$ cat src/rtl/ram_arb.sv
// ram_arb: two-master arbiter/sequencer for the 4-bank byte-lane peripheral RAM.
// Ports: clk, rst (sync, active high); per master mN_req/we/addr/be/wdata in,
//   mN_gnt/rsp_valid/rsp_data out, mN_rsp_ready in; ram_wr_en/wr_addr/wr_data/
//   rd_addr out, ram_rd_data in (1-cycle read latency).
// Build option: RAM_ARB_RR_EN selects round-robin, otherwise m0 fixed priority.
module ram_arb #(
  parameter int ADDR_WIDTH     = 32,
  parameter int DATA_WIDTH     = 32,
  parameter int RAM_ADDR_WIDTH = 14
) (
  input  logic                  clk,
  input  logic                  rst,
  input  logic                  m0_req_i,
  input  logic                  m0_we_i,
  input  logic [ADDR_WIDTH-1:0] m0_addr_i,
  input  logic [3:0]            m0_be_i,
  input  logic [DATA_WIDTH-1:0] m0_wdata_i,
  output logic                  m0_gnt_o,
  output logic                  m0_rsp_valid_o,
  output logic [DATA_WIDTH-1:0] m0_rsp_data_o,
  input  logic                  m0_rsp_ready_i,
  input  logic                  m1_req_i,
  input  logic                  m1_we_i,
  input  logic [ADDR_WIDTH-1:0] m1_addr_i,
  input  logic [3:0]            m1_be_i,
  input  logic [DATA_WIDTH-1:0] m1_wdata_i,
  output logic                  m1_gnt_o,
  output logic                  m1_rsp_valid_o,
  output logic [DATA_WIDTH-1:0] m1_rsp_data_o,
  input  logic                  m1_rsp_ready_i,
  output logic [3:0]            ram_wr_en_o,
  output logic [ADDR_WIDTH-1:0] ram_wr_addr_o,
  output logic [DATA_WIDTH-1:0] ram_wr_data_o,
  output logic [ADDR_WIDTH-1:0] ram_rd_addr_o,
  input  logic [DATA_WIDTH-1:0] ram_rd_data_i
);

  if (DATA_WIDTH != 32 || RAM_ADDR_WIDTH < 3 ||
      RAM_ADDR_WIDTH > ADDR_WIDTH) begin : g_cfg_err
    $error("ram_arb: unsupported parameter set");
  end

  typedef enum logic [1:0] {
    IDLE, RSP_LIVE, RSP_HELD
  } rsp_st_e;

  logic [1:0]            req, we, rdy;
  logic [1:0]            elig, gnt, rsp_valid;
  logic [ADDR_WIDTH-1:0] addr [2];
  logic [3:0]            be [2];
  logic [DATA_WIDTH-1:0] wdata [2];

  rsp_st_e               st_q [2];
  rsp_st_e               st_d [2];
  logic [1:0]            rd_q;
  logic [DATA_WIDTH-1:0] hold_q [2];
  logic [DATA_WIDTH-1:0] live_data [2];
  logic [DATA_WIDTH-1:0] rsp_data [2];

  logic                  prefer_m0;
  logic                  sel, wr_go, rd_go;
  logic [ADDR_WIDTH-1:0] wr_addr_q, rd_addr_q;
  logic [DATA_WIDTH-1:0] wr_data_q;

  assign req      = {m1_req_i, m0_req_i};
  assign we       = {m1_we_i, m0_we_i};
  assign rdy      = {m1_rsp_ready_i, m0_rsp_ready_i};
  assign addr[0]  = m0_addr_i;
  assign addr[1]  = m1_addr_i;
  assign be[0]    = m0_be_i;
  assign be[1]    = m1_be_i;
  assign wdata[0] = m0_wdata_i;
  assign wdata[1] = m1_wdata_i;

  // A slot frees up in the same cycle its response is consumed.
  always_comb begin
    for (int n = 0; n < 2; n++) begin
      elig[n] = req[n] & ((st_q[n] == IDLE) | rdy[n]);
    end
  end

`ifdef RAM_ARB_RR_EN
  logic last_q;

  always_ff @(posedge clk) begin
    if (rst) begin
      last_q <= 1'b1;
    end else if (|gnt) begin
      last_q <= gnt[1];
    end
  end

  assign prefer_m0 = last_q;
`else
  assign prefer_m0 = 1'b1;
`endif

  // No grant under reset, so a colliding write never reaches the banks.
  always_comb begin
    gnt = 2'b00;
    if (!rst) begin
      if (elig[0] && (prefer_m0 || !elig[1])) begin
        gnt = 2'b01;
      end else if (elig[1]) begin
        gnt = 2'b10;
      end
    end
  end

  assign sel   = gnt[1];
  assign wr_go = (|gnt) & we[sel];
  assign rd_go = (|gnt) & ~we[sel];

  assign ram_wr_en_o   = wr_go ? be[sel] : 4'b0000;
  assign ram_wr_addr_o = wr_go ? addr[sel] : wr_addr_q;
  assign ram_wr_data_o = wr_go ? wdata[sel] : wr_data_q;
  assign ram_rd_addr_o = rd_go ? addr[sel] : rd_addr_q;

  always_ff @(posedge clk) begin
    if (rst) begin
      wr_addr_q <= '0;
      wr_data_q <= '0;
      rd_addr_q <= '0;
    end else begin
      if (wr_go) begin
        wr_addr_q <= addr[sel];
        wr_data_q <= wdata[sel];
      end
      if (rd_go) begin
        rd_addr_q <= addr[sel];
      end
    end
  end

  always_ff @(posedge clk) begin
    for (int n = 0; n < 2; n++) begin
      if (rst) begin
        st_q[n] <= IDLE;
      end else begin
        st_q[n] <= st_d[n];
      end
    end
  end

  always_comb begin
    for (int n = 0; n < 2; n++) begin
      st_d[n] = st_q[n];
      unique case (st_q[n])
        IDLE: begin
          if (gnt[n]) st_d[n] = RSP_LIVE;
        end
        RSP_LIVE, RSP_HELD: begin
          if (gnt[n]) begin
            st_d[n] = RSP_LIVE;
          end else if (rdy[n]) begin
            st_d[n] = IDLE;
          end else begin
            st_d[n] = RSP_HELD;
          end
        end
        default: st_d[n] = IDLE;
      endcase
    end
  end

  // rd_q remembers whether the outstanding request was a read.
  always_ff @(posedge clk) begin
    for (int n = 0; n < 2; n++) begin
      if (rst) begin
        rd_q[n]   <= 1'b0;
        hold_q[n] <= '0;
      end else begin
        if (gnt[n]) begin
          rd_q[n] <= ~we[n];
        end
        if (st_q[n] == RSP_LIVE && !rdy[n]) begin
          hold_q[n] <= live_data[n];
        end
      end
    end
  end

  always_comb begin
    for (int n = 0; n < 2; n++) begin
      live_data[n] = rd_q[n] ? ram_rd_data_i : '0;
      rsp_valid[n] = (st_q[n] != IDLE);
      rsp_data[n]  = '0;
      unique case (1'b1)
        st_q[n] == RSP_LIVE: rsp_data[n] = live_data[n];
        st_q[n] == RSP_HELD: rsp_data[n] = hold_q[n];
        default: ;
      endcase
    end
  end

  assign m0_gnt_o       = gnt[0];
  assign m1_gnt_o       = gnt[1];
  assign m0_rsp_valid_o = rsp_valid[0];
  assign m1_rsp_valid_o = rsp_valid[1];
  assign m0_rsp_data_o  = rsp_data[0];
  assign m1_rsp_data_o  = rsp_data[1];

endmodule

$ cat config.mk
export PLATFORM = ihp-sg13g2
export DESIGN_NAME = ram_arb
export DESIGN_NICKNAME = d
export VERILOG_FILES = /design/src/rtl/ram_arb.sv
export SDC_FILE = /design/constraint.sdc
export NUM_CORES = 1
export LEC_CHECK = 0
export BUFFER_PORTS_ARGS = -buffer_cell sg13g2_buf_2
export CELL_PAD_IN_SITES_DETAIL_PLACEMENT = 1
export CELL_PAD_IN_SITES_GLOBAL_PLACEMENT = 1
export CORE_MARGIN = 24
export CORE_UTILIZATION = 40
export DETAILED_ROUTE_END_ITERATION = 7
export PLACE_DENSITY = 0.78
export SETUP_SLACK_MARGIN = 0.3
export SYNTH_ARGS = -nofsm -noshare
export SYNTH_HDL_FRONTEND = slang
export SYNTH_SLANG_ARGS = --single-unit
export TNS_END_PERCENT = 20
$ cat constraint.sdc
create_clock -name clk -period 1.9 [get_ports clk]
set_clock_uncertainty 0.2 [all_clocks]
set_input_delay 0.38 -clock clk [delete_from_list [all_inputs] [get_ports clk]]
set_output_delay 0.38 -clock clk [all_outputs]
set_load 0.03 [all_outputs]
## Word-level counts from Yosys, hierarchy flattened

Memory sizes are Yosys's and may differ from the RTL's.
Cells that the tools add are included.
W data, S select, Z words.

| storage, ports and cells | value |
|---|---|
| input port bits | 176 |
| memories | 2 |
| output and inout port bits | 168 |
| register bits after elaboration | 98 |
| word-level logic and storage cells | 81 |
| memory bits (writable) | 68 |

| cells by class | value |
|---|---|
| equality and inequality tests | 4 |
| reduce and logical (&&, ||, !) cells | 11 |
| muxes and demuxes | 43 |
| bitwise gates (word level) | 14 |
| order comparisons | 2 |

Memories:

| memory | words | bits a word | rd ports | clocked after Yosys merged registers in | wr ports | line | RTL |
|---|---|---|---|---|---|---|---|
| hold_q | 2 | 32 | 2 | 0 | 2 | 56 | `logic [DATA_WIDTH-1:0] hold_q [2];` |
| st_q | 2 | 2 | 2 | 0 | 2 | 53 | `rsp_st_e st_q [2];` |

Operators with widths:

| cell | number |
|---|---|
| $mux W32 | 13 |
| $pmux W32 S2 | 2 |
| $mux W2 | 11 |
| $mux W4 | 4 |
| $mux W1 | 11 |
| $pmux W2 S2 | 2 |
| $or A1 B1 Y1 | 6 |
| $reduce_or A2 Y1 | 3 |
| $and A1 B1 Y1 | 4 |
| $eq A2 B1 Y1 const B | 2 |
| $eq A2 B2 Y1 const B | 2 |
| $logic_not A2 Y1 | 2 |
| $reduce_bool A2 Y1 | 2 |
| $not A1 Y1 | 3 |
| $ge A2 B2 Y1 const B | 1 |
| $logic_and A1 B1 Y1 | 2 |
| $logic_not A1 Y1 | 2 |
| $lt A1 B2 Y1 const B | 1 |
| $not A1 Y2 | 1 |

## Longest topological paths before layout

Gate-level depths: netlist (run 1).
An unclocked memory read counts as a cell.

| depth | value |
|---|---|
| depth in word-level cells | 12 |
| mapped depth | 10 |
| gate-level depth less buffers | 7 |

## Least setup slack after synthesis (run 1)

Ideal clock, no wire load.

| path | value |
|---|---|
| kind | input to output |
| from | in rst |
| to | out ram_wr_addr_o[27] |
| stages | 9 |
| buffers on the path | 3 |
| arrival time | 1,308 ps |
| data required time | 1,320 ps |
| setup slack | 12 ps |
| cells stage by stage | buf_4 -> nand2b_1 -> a21oi_2 -> nand2_2 -> buf_8 -> inv_8 -> buf_2 -> a21oi_1 -> a21oi_1 |

| between the ends | value |
|---|---|
| longest elaborated chain between the ends | 6 |
| elaborated cells on any way between the ends | 10 |
| classes of those cells | mux (7); bitwise (2); reduce/logical (1) |

Ends and longest elaborated chain:

| element | line | RTL |
|---|---|---|
| start: declaration | 12 | `input logic rst,` |
| $mux W2 (*) | 101 | `if (!rst) begin` |
| via m1_gnt_o | 27 | `output logic m1_gnt_o,` |
| $not A1 Y2 (not written as such) | 115 | `assign ram_wr_addr_o = wr_go ? addr[sel] : wr_addr_q;` |
| $mux W32 (not written as such) (3 in a row) | 115 |  |
| $mux W32 (*) | - |  |
| end: declaration | 32 | `output logic [ADDR_WIDTH-1:0] ram_wr_addr_o,` |

The timed path passes the listed nets; every way through them passes the cells marked *. The select of a mux whose other input is x is not followed.

==> flow_metrics.tcl, run 1 <==
set metrics [dict create \
    clock_latency_ns 0.37 \
    cts.clk_slew.worst_paths_ns 0.03 \
    synth-seq-cells 166 \
    start_kind "register" \
    fmax_mhz 374.2 \
    setup_viol 164 \
    reg2reg_from "st_q[1][1]" \
    cp.required_ns 1.32 \
    cp.arrival_ns 2.09 \
    setup_slack_ns -0.7723 \
    cts_htree_levels 5 \
    place.port_buffers 343 \
    outcome "finished with violations" \
    slew_viol_final 0 \
    layout-drive-gt1-share_pct 41.50 \
    first_pass_iters 5 \
    row_count 54 \
    grt_pass1_wl_um 105500 \
    nets 2285 \
    drt-total-wl_um 82310 \
    antenna_left 0 \
    wl_metal2_um 42200 \
    drv_fanout 1 \
    area_growth_pct 78.06 \
    die_h_um 255.3 \
    tap_cells 0 \
    violations "fanout limit, setup timing" \
    rrSetupSlack_ns -0.58 \
    antenna_found_initial 0 \
    drc 0 \
    critPathKind "reg -> out" \
    gp_congestion 0.6234 \
    report.power.total_mw 11.29 \
    worst_pin_slew_ns 0.5952 \
    vias 13540 \
    relSlewSlack_pct 76.26 \
    wl_metal4_um 7847 \
    yosys_warnings 1 \
    drt_iter0_markers 1281 \
    cts.path.max_buffers 3 \
    max_cap_viol_count 0 \
    fp.dieW_um 255.3 \
    p_leak_nw 777.4 \
    grt_max_degree 17 \
    whs_ns 0.02211 \
    num_antenna_cells 0 \
    whs_path_depth 3 \
    synth_area_sq_um 17190 \
    end_kind "output port" \
    wl_per_cell_um 38.96 \
    cts_tree "built" \
    min_period_over_period_pct 140.6 \
    clock-root-buffer "buf_8" \
    synth_seq_area_share_pct 47.32 \
    rsz0062_at_grt "yes" \
    core_sq_um 42230 \
    hold_path_class "in -> reg" \
    grt_pass1_vias 12810 \
    p_per_area_nw_per_um2 368.9 \
    r2r_cells 20 \
    period_minus_slack_ns 2.672 \
    initial_core_util_pct 40.71 \
    peakVddDrop_mv 7.913 \
    dp_hpwl_um 46090 \
    die-area_sq_um 65180 \
    cts.sinks 166 \
    ys_types 28 \
    grt_use_total_pct 14.36 \
    hp-start "ram_rd_data_i[23]" \
    finalHoldViolations 0 \
    pre_cts_slack_ns -0.3717 \
    cts_made_buffers 49 \
    overflow 0 \
    synth.avg_cell_area_sq_um 15.04 \
    r2r_end "rd_addr_q[21]" \
    vias_per_cell 6.410 \
    metal3_length_um 32190 \
    io_pins 344 \
    cp_max_fo 8 \
    hold_path_end "hold_q[1][23]" \
    netlist_instances 1143 \
]
## routing by layer
metal | part of all wire (%) | vias to the layer above | GRT usage [%]
Metal4 | 9.5 | 16 | 1.292
Metal2 | 51 | 6723 | 38.09
Metal5 | 0.090 | - | 0
Metal3 | 39 | 913 | 20.13
Metal1 | - | 5892 | -
## registers in the layout, indices dropped and copies added (netlist names)
signal     flops
hold_q        64
rd_q           2
wr_addr_q     32
rd_addr_q     32
wr_data_q     32
st_q           4
## cells by family (layout without fill, tap and decap cells)
| kind of cell | count (synthesis) | in the layout | synth area share (%) |
|---|---|---|---|
| buffers and inverters | 278 | 1083 | 13.62 |
| AO/OA/AOI/OAI | 495 | 495 | 29.23 |
| flip-flops | 166 | 166 | 47.32 |
| other | 1 | 166 | 0.04223 |
| AND/OR/NAND/NOR | 202 | 202 | 9.682 |
| multiplexers | 1 | 1 | 0.1056 |
## final cells by class
type	count	area [sq um]
clock buffer	49	1504
timing repair buffer	862	10890
clock inverter	6	32.66
tie	166	1205
multi-input combinational	698	7918
fill	2739	11620
inverter	166	923.5
sequential	166	8136
## cells in the mapped netlist (all sizes together)
cell	n	area [sq um]
or2	1	10.89
nand2b	1	9.072
a21o	33	419.1
inv	166	916.3
and2	7	63.50
buf	112	1424
nand2	10	76.20
a22oi	128	1389
dfrbpq	166	8132
nor3	66	606.0
nand3b	3	38.10
mux2	1	18.14
nor2b	8	72.58
a21oi	204	1862
o21ai	98	889.1
nor2	105	765.7
a221oi	32	464.5
nor4	1	21.77
tiehi	1	7.258
## report_power, final
| part | switching [mW] | internal [mW] |
|---|---|---|
| combinational | 1.30 | 1.12 |
| sequential | 0.0723 | 4.93 |
| clock | 1.35 | 2.51 |
| total | 2.73 | 8.56 |
## metrics by stage
| step | util [%] | instances | cell area, sq um | TNS [ns] |
|---|---|---|---|---|
| after floorplan | - | 1308 | 19430 | 0 |
| after global placement | 57.39 | 1889 | 24230 | -16.81 |
| after detailed placement | 57.40 | 1890 | 24240 | -21.56 |
| after CTS | 69.09 | 2062 | 29180 | -32.71 |
| after global routing | 72.48 | 2113 | 30610 | -67.46 |
| final | 72.48 | 2113 | 30610 | -46.60 |
## worst max path at each step
stage / start / to / slack (ns) / cells after the start
after floorplan: rst / ram_rd_addr_o[10] / 0.1 / 8
after global placement: m0_rsp_ready_i / ram_rd_addr_o[26] / -0.24 / 9
after detailed placement: rst / ram_wr_addr_o[5] / -0.37 / 12
after CTS: st_q[1][0] / ram_rd_addr_o[26] / -0.36 / 11
after global routing: st_q[0][0] / ram_rd_addr_o[22] / -0.83 / 11
final: st_q[0][0] / ram_rd_addr_o[22] / -0.77 / 11
## what timing repair did
item	in CTS	in global routing
hold buffers	29	2
endpoints found under the hold margin	36	2
endpoints found under the setup margin	250	295
setup buffers	88	49
pin swaps	62	104
gates resized for setup	349	184
## worst max-delay path: stages, from the launching register on
cell	delay, ns
dfrbpq_1	0.18
or2_2	0.10
a21o_2	0.14
buf_4	0.11
buf_8	0.07
buf_1	0.10
buf_8	0.11
buf_8	0.09
a21oi_2	0.13
a221oi_1	0.42
nor2_2	0.14
buf_8	0.12
## cells in the final DEF (no fill, tap or decap), types with 31 or more instances in the layout
cell type / Yosys / final
dfrbpq_1: 166 / 164
buf_4: 8 / 75
nor2_2: 1 / 82
buf_1: 35 / 262
buf_16: 1 / 37
o21ai_1: 98 / 98
buf_2: 41 / 325
a21o_1: 33 / 32
a21oi_2: 2 / 132
a221oi_1: 32 / 32
tiehi: 1 / 166
a21oi_1: 202 / 72
inv_1: 165 / 167
buf_8: 27 / 181
nor3_1: 65 / 39
dlygate4sd3_1: 0 / 31
a22oi_1: 128 / 128
Note: power is estimated with default switching activity, not from simulation.
==> inputs of run 2 (changes only) <==
ABC_AREA = 1   (was unset)
CORE_UTILIZATION = 39   (was 40)
==> flow_metrics.tcl, run 2 <==
set metrics [dict create \
    p_leak_nw 927.1 \
    start_kind "register" \
    finalHoldViolations 0 \
    core_sq_um 47470 \
    row_count 57 \
    die_h_um 268.3 \
    nets 2713 \
    r2r_cells 25 \
    die-area_sq_um 72010 \
    tap_cells 0 \
    layout-drive-gt1-share_pct 36.36 \
    synth.avg_cell_area_sq_um 12.18 \
    initial_core_util_pct 39.89 \
    cts.clk_slew.worst_paths_ns 0.03 \
    synth.area.top_cells "dfrbpq_1 (43%), nand3_1 (14%), nand2_1 (12%)" \
    drt-total-wl_um 85970 \
    dp_cells 2249 \
    max_cap_viol_count 0 \
    cts.sinks 166 \
    slowest_delay_ns 0.19 \
    end_kind "register" \
    p_per_area_nw_per_um2 376.4 \
    cp_common_cell "buf_2" \
    violations "fanout limit, setup timing" \
    clock-root-buffer "buf_8" \
    io_pins 344 \
    wl_metal2_um 46600 \
    gp_congestion 0.6065 \
    r2r_end "rd_addr_q[19]" \
    layout_common_cells "buf_2 (356), inv_1 (324), nand3_1 (293)" \
    cp.arrival_ns 2.60 \
    place.port_buffers 343 \
    antenna_left 0 \
    period_minus_slack_ns 2.530 \
    synth_top_cell_by_area "dfrbpq_1" \
    critPathBufInv 17 \
    cp.required_ns 1.97 \
    synth-seq-cells 166 \
    first_pass_iters 5 \
    peakVddDrop_mv 10.80 \
    ys_types 19 \
    worst_pin_slew_ns 0.2943 \
    cts_tree "built" \
    synth_ff_type "dfrbpq_1" \
    reg2reg_from "st_q[1][0]" \
    metal3_length_um 32490 \
    whs_path_depth 3 \
    num_antenna_cells 0 \
    wl_metal4_um 6827 \
    netlist_instances 1554 \
    clock_latency_ns 0.38 \
    cts_htree_levels 5 \
    cts.path.max_buffers 3 \
    vias_per_cell 5.710 \
    cp_slowest_cell "dfrbpq_2" \
    cts_made_buffers 49 \
    drc 0 \
    hp-start "ram_rd_data_i[8]" \
    drv_fanout 1 \
    hold_path_end "hold_q[0][8]" \
    rrSetupSlack_ns -0.63 \
    cp_top_family "buffers and inverters" \
    synth_area_sq_um 18940 \
    yosys_warnings 1 \
    hold_path_class "in -> reg" \
    vias 14510 \
    grt_max_degree 17 \
    drt_iter0_markers 1147 \
    layout_commonest_cell "buf_2" \
    min_period_over_period_pct 133.2 \
    fmax_mhz 395.2 \
    synth_seq_area_share_pct 42.95 \
    pre_cts_slack_ns -0.2797 \
    grt_use_total_pct 13.19 \
    yosysMostFrequentCell "inv_1" \
    overflow 0 \
    wl_per_cell_um 33.83 \
    dp_hpwl_um 47750 \
    outcome "finished with violations" \
    area_growth_pct 69.89 \
    synthTopCellsByCount "inv_1 (396), nand2_1 (307), nand3_1 (293), dfrbpq_1 (166), o21ai_1 (130)" \
    fp.dieW_um 268.3 \
    antenna_found_initial 0 \
    synth_top_area_share_pct 42.95 \
    regMostFlops "hold_q" \
    crit_path_start "st_q[1][0]" \
    largest_reg_flops 64 \
    grt_pass1_vias 13830 \
    relSlewSlack_pct 88.26 \
    cp_max_fo 8 \
    stdcell_count 2541 \
    rsz0062_at_grt "yes" \
    slew_viol_final 0 \
    grt_pass1_wl_um 108500 \
    setup_slack_ns -0.6304 \
    critPathKind "reg -> reg" \
    setup_viol 176 \
]
## run 2: cell count changes after synthesis, moves of 72 or more
cell / previous run / this run
inv_1: 165 / 396
a21oi_1: 202 / 8
a22oi_1: 128 / 0
nor2b_1: 8 / 80
nand3_1: 0 / 293
nor2_1: 104 / 5
nand2_1: 9 / 307
## run 2: cell families after synthesis
group	count (synthesis)	synth area share, %
other	1	0.03833
AOI/OAI and AO/OA	138	6.612
and+or+nand+nor	744	33.37
DFF	166	42.95
buffers and inverters	505	17.04
## run 2: worst max path at each step
| stage | slack, ns | cells after the start | endpoint |
|---|---|---|---|
| 2_1_floorplan | 0.02 | 14 | ram_wr_data_o[15] |
| 3_3_place_gp | -0.25 | 12 | ram_rd_addr_o[23] |
| 3_5_place_dp | -0.28 | 12 | ram_wr_addr_o[24] |
| 4_1_cts | -0.40 | 12 | ram_wr_addr_o[24] |
| 5_1_grt | -0.77 | 25 | wr_addr_q[27] |
| 6_report | -0.63 | 25 | rd_addr_q[19] |
## run 2: layout make-up
class,instances,area (sq um)
clock buffers,49,1504
clock inverters,6,32.66
fillers,3392,15300
inverters,397,2380
multi-input cells,882,8190
flip-flops and latches,166,8138
tie cells,166,1205
repair buffers,875,10720
## run 2: metal layers
metal	share of wire [%]	vias to the layer above	global-route usage, %
Metal4	7.9	8	1.338
Metal1	-	6594	-
Metal5	0.074	-	0
Metal2	54	7173	34.37
Metal3	38	735	18.85
## run 2: timing repair
| action | in CTS | in global routing |
|---|---|---|
| endpoints found under the hold margin | 17 | 5 |
| resized for setup | 348 | 264 |
| pin swaps | 43 | 46 |
| setup buffers | 156 | 58 |
| hold buffers | 18 | 5 |
| setup endpoints to repair | 254 | 314 |
## run 2: stage by stage
| stage | utilization (%) | hold WS (ns) | total power [mW] | area (sq um) | TNS (ns) |
|---|---|---|---|---|---|
| after floorplan | - | 0.08176 | 6.114 | 20390 | 0 |
| after global placement | 53.27 | 0.09408 | 6.949 | 25290 | -19.44 |
| after detailed placement | 53.27 | 0.09663 | 6.998 | 25290 | -24.19 |
| after CTS | 63.74 | 0.0005972 | 11.36 | 30260 | -40.56 |
| after global routing | 67.77 | 0.002814 | 12.45 | 32170 | -83.69 |
| final | 67.77 | 0.02036 | 12.11 | 32170 | -59.87 |
## run 2: worst min-delay path, delay by kind of cell
| family | cells | cell delay [ns] |
|---|---|---|
| buf+inv | 1 | 0.08 |
| compound gates | 1 | 0.04 |
| simple gates | 1 | 0.05 |
## run 2: where the power goes
group	internal (mW)	total (mW)	switching (mW)
combinational	1.54	3.23	1.70
clock	2.51	3.86	1.35
sequential	4.96	5.02	0.0526
total	9.01	12.1	3.10
==> inputs of run 3 (changes only) <==
ABC_AREA = 0   (was 1)
CELL_PAD_IN_SITES_DETAIL_PLACEMENT = 0   (was 1)
CELL_PAD_IN_SITES_GLOBAL_PLACEMENT = 2   (was 1)
CORE_UTILIZATION = 29   (was 39)
PLACE_DENSITY = 0.74   (was 0.78)
clock period = 2.1 ns   (was 1.9 ns; I/O delays follow)
==> flow_metrics.tcl, run 3 (synthesis results as in run 1) <==
set metrics [dict create \
    grt_pass1_wl_um 83170 \
    fmax_mhz 418.6 \
    io_pins 344 \
    hold_path_class "in -> reg" \
    tap_cells 0 \
    metal3_usage_pct 14.88 \
    layout_commonest_cell "buf_1" \
    relSlewSlack_pct 86.58 \
    cts.clk_slew.worst_paths_ns 0.03 \
    peakVddDrop_mv 7.425 \
    max_cap_viol_count 0 \
    cts_htree_levels 5 \
    vias_per_cell 5.286 \
    cts.sinks 166 \
    antenna_left 0 \
    clock_latency_ns 0.37 \
    busiest_layer "Metal2" \
    nets 2216 \
    fin_tns_setup_ns -14.99 \
    outcome "finished with violations" \
    stdcell_area_sq_um 29490 \
    row_count 63 \
    grtUsagemetal4_pct 0 \
    wl_per_cell_um 28.21 \
    setup_slack_ns -0.2887 \
    whs_path_depth 3 \
    drc 0 \
    report.power.total_mw 9.792 \
    p_leak_nw 2039 \
    first_pass_iters 5 \
    area_growth_pct 71.56 \
    largest_reg_flops 64 \
    whs_ns 0.04513 \
    grt_max_degree 17 \
    regMostFlops "hold_q" \
    num_antenna_cells 0 \
    period_minus_slack_ns 2.389 \
    critPathKind "reg -> reg" \
    antenna_found_initial 0 \
    cts_tree "built" \
    r2r_cells 22 \
    violations "fanout limit, setup timing" \
    start_kind "register" \
    cp_max_fo 8 \
    grt_pass1_vias 11310 \
    fp.dieW_um 291.5 \
    initial_core_util_pct 29.66 \
    drt_iter0_markers 596 \
    overflow 0 \
    vias 10800 \
    clock-root-buffer "buf_8" \
    drt-total-wl_um 57660 \
    use_metal2_pct 20.04 \
    dpl_cell_area_sq_um 24060 \
    layout_common_cells "buf_1 (297), buf_2 (240), buf_8 (195)" \
    cts_made_buffers 49 \
    drv_fanout 1 \
    p_per_area_nw_per_um2 332.0 \
    cts.path.max_buffers 3 \
    setup_viol 104 \
    die_h_um 291.5 \
    dp_hpwl_um 45990 \
    post-route-util_pct 50.89 \
    die-area_sq_um 84950 \
    end_kind "register" \
    rsz0062_at_grt "yes" \
    worst_pin_slew_ns 0.3365 \
    place.port_buffers 343 \
    gp_congestion 0.5879 \
    cp.arrival_ns 2.44 \
    min_period_over_period_pct 113.7 \
    finalHoldViolations 0 \
    layout-drive-gt1-share_pct 36.01 \
    core_sq_um 57950 \
    grt_use_total_pct 8.614 \
    cp.required_ns 2.15 \
    slew_viol_final 0 \
]
==> run 3: cell types whose count changed in the layout (fill, tap and decap cells not counted), moves of 92 or more <==
cell     previous run  this run
a21oi_1             4       108
inv_1             324       167
buf_2             356       240
nand3_1           293         0
nand2_2           183         5
nand2_1           160         5
a21oi_2             4        96
a22oi_1             0       128
==> run 3: area by class of cell <==
type | count | area (sq um)
clock buffers | 49 | 1504
clock inverters | 6 | 32.66
fillers | 3441 | 28460
inverters | 166 | 927.2
multi-input cells | 698 | 7517
flip-flops and latches | 166 | 8139
tie cells | 166 | 1205
repair buffers | 793 | 10170
==> run 3: path summary, 6_finish.rpt <==
check             slack, ns            end         startpoint
setup / recovery      -0.29  rd_addr_q[21]         st_q[0][0]
hold / removal         0.05  hold_q[1][27]  ram_rd_data_i[27]
setup reg to reg      -0.29  rd_addr_q[21]         st_q[0][0]
hold reg to reg        0.12  hold_q[1][12]      hold_q[1][12]
==> run 3: timing repair <==
action,CTS,global route
hold buffers,0,0
endpoints found under the hold margin,0,0
pin swaps,69,86
gates resized for setup,272,158
setup endpoints to repair,167,170
setup buffers,75,48
==> run 3: per-layer routing <==
layer	routed length, um	share of wire, %
Metal2	29680	51
Metal3	27010	47
Metal4	972	1.7
Metal5	0	0
==> run 3: per-stage QoR <==
stage          worst slack, ns  instances
2_1_floorplan           0.2189       1308
3_3_place_gp          -0.09167       1864
3_5_place_dp           -0.2174       1866
4_1_cts                -0.2177       1996
5_1_grt                -0.4126       2044
6_report               -0.2887       2044
==> run 3: critical path, stage by stage, from the launching register on <==
cell      delay (ns)
dfrbpq_2        0.18
or2_2           0.09
a21o_2          0.15
buf_1           0.09
nand3b_1        0.11
buf_8           0.12
buf_8           0.08
buf_16          0.07
a221oi_1        0.18
buf_1           0.13
buf_1           0.08
buf_1           0.07
buf_1           0.07
buf_1           0.07
buf_1           0.07
buf_1           0.07
buf_1           0.07
buf_1           0.07
buf_1           0.07
buf_1           0.06
buf_1           0.06
buf_1           0.06
nor3_1          0.04
==> run 3: power breakdown <==
part / total (mW) / internal [mW] / switching, mW
Sequential: 4.51 / 4.46 / 0.0443
Combinational: 1.89 / 0.920 / 0.966
Clock: 3.40 / 2.27 / 1.13
